## src/rtl/instr_sequencer_pkg.sv

```systemverilog
// instr_sequencer_pkg: shared state, condition, opcode and ALU encodings for the multicycle sequencer.
package instr_sequencer_pkg;

  typedef enum logic [2:0] {
    FETCH  = 3'd0,
    DECODE = 3'd1,
    EXEC   = 3'd2,
    MEM    = 3'd3,
    WB     = 3'd4
  } state_t;

  typedef enum logic [3:0] {
    EQ, NE, CS, CC, MI, PL, VS, VC, HI, LS, GE, LT, GT, LE, AL, NV
  } cond_t;

  typedef enum logic [1:0] {
    OP_DP  = 2'b00,
    OP_MEM = 2'b01,
    OP_BR  = 2'b10,
    OP_UND = 2'b11
  } op_t;

  localparam logic [2:0] ALU_ADD = 3'b000;
  localparam logic [2:0] ALU_SUB = 3'b001;
  localparam logic [2:0] ALU_AND = 3'b010;
  localparam logic [2:0] ALU_ORR = 3'b011;
  localparam logic [2:0] ALU_EOR = 3'b100;
  localparam logic [2:0] ALU_MOV = 3'b101;

  localparam logic [3:0] CMD_AND = 4'b0000;
  localparam logic [3:0] CMD_EOR = 4'b0001;
  localparam logic [3:0] CMD_SUB = 4'b0010;
  localparam logic [3:0] CMD_ADD = 4'b0100;
  localparam logic [3:0] CMD_CMP = 4'b1010;
  localparam logic [3:0] CMD_ORR = 4'b1100;
  localparam logic [3:0] CMD_MOV = 4'b1101;

  function automatic logic dp_cmd_ok(input logic [3:0] cmd);
    return cmd inside {CMD_AND, CMD_EOR, CMD_SUB, CMD_ADD, CMD_CMP, CMD_ORR, CMD_MOV};
  endfunction

  function automatic logic [2:0] dp_alu(input logic [3:0] cmd);
    return (cmd == CMD_SUB || cmd == CMD_CMP) ? ALU_SUB :
           cmd == CMD_AND ? ALU_AND :
           cmd == CMD_ORR ? ALU_ORR :
           cmd == CMD_EOR ? ALU_EOR :
           cmd == CMD_MOV ? ALU_MOV : ALU_ADD;
  endfunction

endpackage

```

## src/rtl/instr_sequencer_cond_check.sv

```systemverilog
// cond_check: combinational ARM condition-code evaluation against the NZCV flags.
module cond_check
  import instr_sequencer_pkg::*;
(
  input  logic [3:0] cond,
  input  logic [3:0] NZCV,
  output logic       CondEx
);

  logic n, z, c, v;

  assign {n, z, c, v} = NZCV;

  always_comb begin
    case (cond_t'(cond))
      EQ:      CondEx = z;
      NE:      CondEx = ~z;
      CS:      CondEx = c;
      CC:      CondEx = ~c;
      MI:      CondEx = n;
      PL:      CondEx = ~n;
      VS:      CondEx = v;
      VC:      CondEx = ~v;
      HI:      CondEx = c & ~z;
      LS:      CondEx = ~c | z;
      GE:      CondEx = n ~^ v;
      LT:      CondEx = n ^ v;
      GT:      CondEx = ~z & (n ~^ v);
      LE:      CondEx = z | (n ^ v);
      AL:      CondEx = 1'b1;
      default: CondEx = 1'b0;
    endcase
  end

endmodule

```

## src/rtl/instr_sequencer.sv

```systemverilog
// instr_sequencer: multicycle FETCH/DECODE/EXEC/MEM/WB control FSM with NZCV flags.
// Performance counters are built only when CTRL_PERF_CNT_EN is defined.
module instr_sequencer
  import instr_sequencer_pkg::*;
#(
  parameter int CNT_W = 32
) (
  input  logic             clk,
  input  logic             reset,
  input  logic [31:0]      Instr,
  input  logic             imem_valid,
  input  logic             dmem_ready,
  input  logic [3:0]       ALUFlags,
  output logic             fetch_req,
  output logic             IRWrite,
  output logic             PCWrite,
  output logic             PCSrc,
  output logic [1:0]       RegSrc,
  output logic             RegWrite,
  output logic [1:0]       ImmSrc,
  output logic             ALUSrc,
  output logic [2:0]       ALUControl,
  output logic             ShiftEn,
  output logic             MemReq,
  output logic             MemWrite,
  output logic             MemtoReg,
  output logic             BL,
  output logic [2:0]       state_o,
  output logic [CNT_W-1:0] retired_cnt,
  output logic [CNT_W-1:0] stall_cnt
);

  state_t      state_q, state_d;
  logic [31:0] ir_q, ir_d;
  logic [3:0]  nzcv_q, nzcv_d;
  logic        condex_q, condex_d;
  logic        cond_ok;
  logic        ir_write, pc_write, reg_write, mem_req, mem_write;
  op_t         op;
  logic [3:0]  cmd;
  logic        l_bit, cmp, nop;
  logic        unused_ir;

  assign op        = op_t'(ir_q[27:26]);
  assign cmd       = ir_q[24:21];
  assign l_bit     = ir_q[20];
  assign cmp       = cmd == CMD_CMP;
  assign nop       = !condex_q || op == OP_UND || (op == OP_DP && !dp_cmd_ok(cmd));
  assign unused_ir = ^{ir_q[19:16], ir_q[11:0]};

  cond_check u_cond_check (
    .cond   (ir_q[31:28]),
    .NZCV   (nzcv_q),
    .CondEx (cond_ok)
  );

  assign ImmSrc = op == OP_MEM ? 2'b01 : op == OP_BR ? 2'b10 : 2'b00;
  assign RegSrc = {op == OP_MEM, op == OP_BR};

  always_comb begin
    state_d    = state_q;
    ir_d       = ir_q;
    nzcv_d     = nzcv_q;
    condex_d   = condex_q;
    fetch_req  = 1'b0;
    ir_write   = 1'b0;
    pc_write   = 1'b0;
    PCSrc      = 1'b0;
    reg_write  = 1'b0;
    ALUSrc     = 1'b0;
    ALUControl = ALU_ADD;
    ShiftEn    = 1'b0;
    mem_req    = 1'b0;
    mem_write  = 1'b0;
    MemtoReg   = 1'b0;
    BL         = 1'b0;
    case (state_q)
      FETCH: begin
        fetch_req = 1'b1;
        ir_write  = imem_valid;
        ir_d      = imem_valid ? Instr : ir_q;
        state_d   = imem_valid ? DECODE : FETCH;
      end
      DECODE: begin
        condex_d = cond_ok;
        state_d  = EXEC;
      end
      EXEC: begin
        ALUSrc     = op == OP_DP ? ir_q[25] : 1'b1;
        ShiftEn    = op == OP_DP && !ir_q[25];
        ALUControl = op == OP_DP ? dp_alu(cmd) : (op == OP_MEM && !ir_q[23]) ? ALU_SUB : ALU_ADD;
        if (nop) begin
          pc_write = 1'b1;
          state_d  = FETCH;
        end else if (op == OP_DP) begin
          nzcv_d   = (ir_q[20] || cmp) ? ALUFlags : nzcv_q;
          pc_write = cmp;
          state_d  = cmp ? FETCH : WB;
        end else if (op == OP_MEM) begin
          state_d = MEM;
        end else begin
          PCSrc     = 1'b1;
          pc_write  = 1'b1;
          BL        = ir_q[24];
          reg_write = ir_q[24];
          state_d   = FETCH;
        end
      end
      MEM: begin
        mem_req   = 1'b1;
        mem_write = !l_bit;
        pc_write  = dmem_ready && !l_bit;
        state_d   = !dmem_ready ? MEM : l_bit ? WB : FETCH;
      end
      WB: begin
        reg_write = 1'b1;
        MemtoReg  = op == OP_MEM;
        PCSrc     = ir_q[15:12] == 4'hF;
        pc_write  = 1'b1;
        state_d   = FETCH;
      end
      default: state_d = FETCH;
    endcase
  end

  // Reset suppresses every write strobe immediately, not just from the next edge.
  assign IRWrite  = reset & ir_write;
  assign PCWrite  = reset & pc_write;
  assign RegWrite = reset & reg_write;
  assign MemReq   = reset & mem_req;
  assign MemWrite = reset & mem_write;
  assign state_o  = state_q;

  always_ff @(posedge clk) begin
    if (!reset) begin
      state_q  <= FETCH;
      ir_q     <= '0;
      nzcv_q   <= '0;
      condex_q <= 1'b0;
    end else begin
      state_q  <= state_d;
      ir_q     <= ir_d;
      nzcv_q   <= nzcv_d;
      condex_q <= condex_d;
    end
  end

`ifdef CTRL_PERF_CNT_EN
  logic [CNT_W-1:0] retired_q, retired_d, stall_q, stall_d;

  always_comb begin
    retired_d = retired_q + CNT_W'(pc_write && condex_q);
    stall_d   = stall_q + CNT_W'((state_q == FETCH && !imem_valid) || (state_q == MEM && !dmem_ready));
  end

  always_ff @(posedge clk) begin
    if (!reset) begin
      retired_q <= '0;
      stall_q   <= '0;
    end else begin
      retired_q <= retired_d;
      stall_q   <= stall_d;
    end
  end

  assign retired_cnt = retired_q;
  assign stall_cnt   = stall_q;
`else
  assign retired_cnt = '0;
  assign stall_cnt   = '0;
`endif

endmodule

```

## config.mk

```make
export PLATFORM = ihp-sg13g2
export DESIGN_NAME = instr_sequencer
export DESIGN_NICKNAME = d
export VERILOG_FILES = /design/src/rtl/instr_sequencer_pkg.sv /design/src/rtl/instr_sequencer_cond_check.sv /design/src/rtl/instr_sequencer.sv
export SDC_FILE = /design/constraint.sdc
export NUM_CORES = 1
export LEC_CHECK = 0
export BUFFER_PORTS_ARGS = -buffer_cell sg13g2_buf_2
export CAP_MARGIN = 20
export CORE_UTILIZATION = 44
export CTS_CLUSTER_DIAMETER = 40
export DETAILED_ROUTE_END_ITERATION = 8
export GPL_TIMING_DRIVEN = 1
export MAX_ROUTING_LAYER = Metal4
export PLACE_DENSITY = 0.8
export SETUP_SLACK_MARGIN = 0.5
export SLEW_MARGIN = 0
export SYNTH_ARGS = -nofsm -noshare
export SYNTH_HDL_FRONTEND = slang
export SYNTH_SLANG_ARGS = --single-unit
export TNS_END_PERCENT = 100
```

## constraint.sdc

```tcl
create_clock -name clk -period 2.42 [get_ports clk]
set_input_delay 0.121 -clock clk [delete_from_list [all_inputs] [get_ports clk]]
set_output_delay 0.121 -clock clk [all_outputs]
set_load 0.05 [all_outputs]
```

==> run_results.csv <==
group,metric,value,unit
route,num_vias,1407,
route,wl,6460,um
clock_network,cts.clk_slew.worst_paths,0.04,ns
critical_path,rr_worst_depth,6,
placed_design,dp_hpwl,5570,um
sta,setup_viol,0,
sta,final.setup.tns,0,ns
cells_and_area,fillers,420,
clock_network,postCtsHoldBufs,0,
die,num_rows,22,
sta,finClkSkew,0.00714,ns
die,boundaryPins,125,
route,drt_iter0_drc,76,
grt,grt_start_max_net_pins,9,
hold_path,hold_path_end,"nzcv_q[0]",
power_and_ir_drop,leakage,213,nW
placed_design,place.gp.congestion,0.646,
yosys,avgSynthCellArea,13.5,um^2
cells_and_area,finalNetCount,348,
die,taps,0,
sta,worst_pin_slew,0.219,ns
die,die_h,120,um
critical_path,worstSetupPathType,"register to output port",
critical_path,r2r-end,"ir_q[21]",
cells_and_area,antennaDiodeCount,0,
hold_path,min_from,"ALUFlags[0]",
yosys,netlist_area,3180,um^2
placed_design,placed_area,3720,um^2
route,route.detailed.drc,0,
sta,drv_slew,0,
grt,grt_pass1_vias,1481,
clock_network,cts.sinks,24,
die,start_util,0.452,
grt,grt_usage,0.0817,
power_and_ir_drop,ir_worst_vdd,1.98,mV
yosys,synth-seq-cells,24,
placed_design,place_ws,1.09,ns
grt,grt_overflow,0,
clock_network,htree_levels,2,
yosys,synth_cell_type_count,34,
sta,fin_ws,0.933,ns
cells_and_area,syn2layout_area_growth,19.2,%
sta,period_minus_slack,1.49,ns
sta,maxSlewHeadroom,0.913,
yosys,synth_warnings,1,
sta,rsz0062_at_grt,"no",
die,fp.dieW,120,um
critical_path,r2r_setup_slack,1.06,ns
critical_path,worst_setup_path_end_kind,"output port",
cells_and_area,final_common_cell,"tielo",
sta,max_freq,673,MHz
hold_path,min_path_type,"primary input to register",
clock_network,ctsResizeCount,0,
route,dr_wl_metal3,3130,um
clock_network,clkLatencyLatePin,0.20,ns
clock_network,clk_path_buf_depth,2,
cells_and_area,layout-drive-gt1-share,0.183,
clock_network,cts_tree,"done",
route,firstDrtPassIters,4,
route,detail-route-antenna-nets,0,
die,core-area,7030,um^2
yosys,syn_inst,236,
run,max_cap_viol_count,0,
cells_and_area,layout_common_cells,"tielo, buf_2, dfrbpq_1, tiehi, mux2_1",
sta,fin_crit_sh,0.614,
critical_path,r2r-start,"state_o[2]",
critical_path,cp-start-kind,"register",
grt,antenna_found_initial,0,
sta,drv_fanout,0,
grt,grt_pass1_wl,9370,um
sta,hold_violations,0,
hold_path,hold_path_depth,3,
critical_path,arrival,1.37,ns
clock_network,postCtsSetupBuffers,0,
cells_and_area,fin_area,3790,um^2
placed_design,io_buffers,44,
critical_path,cp_data_required_time,2.30,ns
clock_network,cts_inserted_buffers,5,
clock_network,root_buffer,"buf_4",
die,die_area,14400,um^2
yosys,ys_seq_area_frac,0.370,
route,dr_wl_metal4,113,um
power_and_ir_drop,p_per_area,254,nW/um^2
route,metal2_length,3220,um
route,avgViaCountPerCell,4.60,
critical_path,cp_max_fo,8,
route,top_layer_used,"Metal4",
outcome,status,"complete, no violations",
route,avgRoutedWirePerCell,21.1,um
cells by family after synthesis:
family	synth area share
DFF	0.370
other	0.00457
buffers and inverters	0.184
and+or+nand+nor	0.251
muxes	0.108
AOI/OAI and AO/OA	0.0736
xor gates and xnor gates	0.00913
layout make-up:
type                            count  area (um^2)  area share
Sequential cell                    24         1180       0.310
Clock buffer                        5         72.6      0.0192
Timing Repair Buffer               49          435       0.115
Inverter                           11         61.7      0.0163
Multi-Input combinational cell    129         1400       0.371
Tie cell                           88          639       0.169
synth_stat cells (all sizes together):
| cell type | number | share of area |
|---|---|---|
| a22oi | 3 | 0.010 |
| nand3b | 2 | 0.0080 |
| inv | 11 | 0.019 |
| nand2b | 10 | 0.029 |
| nor2b | 9 | 0.027 |
| nor3 | 8 | 0.025 |
| nor2 | 10 | 0.023 |
| buf | 70 | 0.16 |
| a221oi | 2 | 0.0091 |
| a21o | 1 | 0.0040 |
| and3 | 2 | 0.0080 |
| o21ai | 4 | 0.011 |
| nor4 | 3 | 0.014 |
| dfrbpq | 24 | 0.37 |
| nand3 | 3 | 0.0086 |
| xor2 | 1 | 0.0046 |
| nand2 | 11 | 0.026 |
| tiehi | 1 | 0.0023 |
| mux2 | 19 | 0.11 |
| xnor2 | 1 | 0.0046 |
| and4 | 1 | 0.0046 |
| or2 | 2 | 0.0063 |
| and2 | 18 | 0.051 |
| nand4 | 6 | 0.021 |
| tielo | 1 | 0.0023 |
| a21oi | 13 | 0.039 |
critical path, stage by stage, from the launching register on:
cell,delay [ns]
dfrbpq_1,0.25
nor2b_2,0.24
and2_1,0.17
nand2_2,0.07
nor4_2,0.15
nor2b_1,0.13
buf_2,0.16
worst max path at each step:
stage                    start             to  slack, ns  depth (start not counted)
global route        state_o[1]  ALUControl[1]       0.82                          6
finish              state_o[1]  ALUControl[1]       0.93                          6
detailed placement  state_o[0]       ir_q[21]       1.09                          6
global placement    state_o[0]       ir_q[25]       1.08                          6
floorplan           state_o[1]  ALUControl[0]       0.92                          3
CTS                 state_o[1]  ALUControl[1]       0.93                          6
sequential cells by signal, summed over array words and instances (netlist names):
name,cells
ir_q,16
nzcv_q,4
state_o,3
condex_q,1
metal layers:
layer   GRT usage  up-vias
Metal5          -        -
Metal3     0.0984       24
Metal2      0.140      595
Metal1          -      788
Metal4   0.000998        0
per-stage QoR:
step	cells	hold WS, ns	total power [mW]	util
3_5_place_dp	301	0.295	0.804	0.529
4_1_cts	306	0.0920	0.961	0.539
2_1_floorplan	322	0.224	0.790	-
6_report	306	0.0960	0.962	0.539
5_1_grt	306	0.0837	1.00	0.539
3_3_place_gp	301	0.292	0.801	0.529
where the power goes:
part / switching [mW] / internal (mW) / total (mW)
sequential: 0.0169 / 0.561 / 0.578
combinational: 0.166 / 0.0585 / 0.225
clock: 0.0836 / 0.0762 / 0.160
total: 0.267 / 0.696 / 0.962
Power figures use the tool's default switching activity.
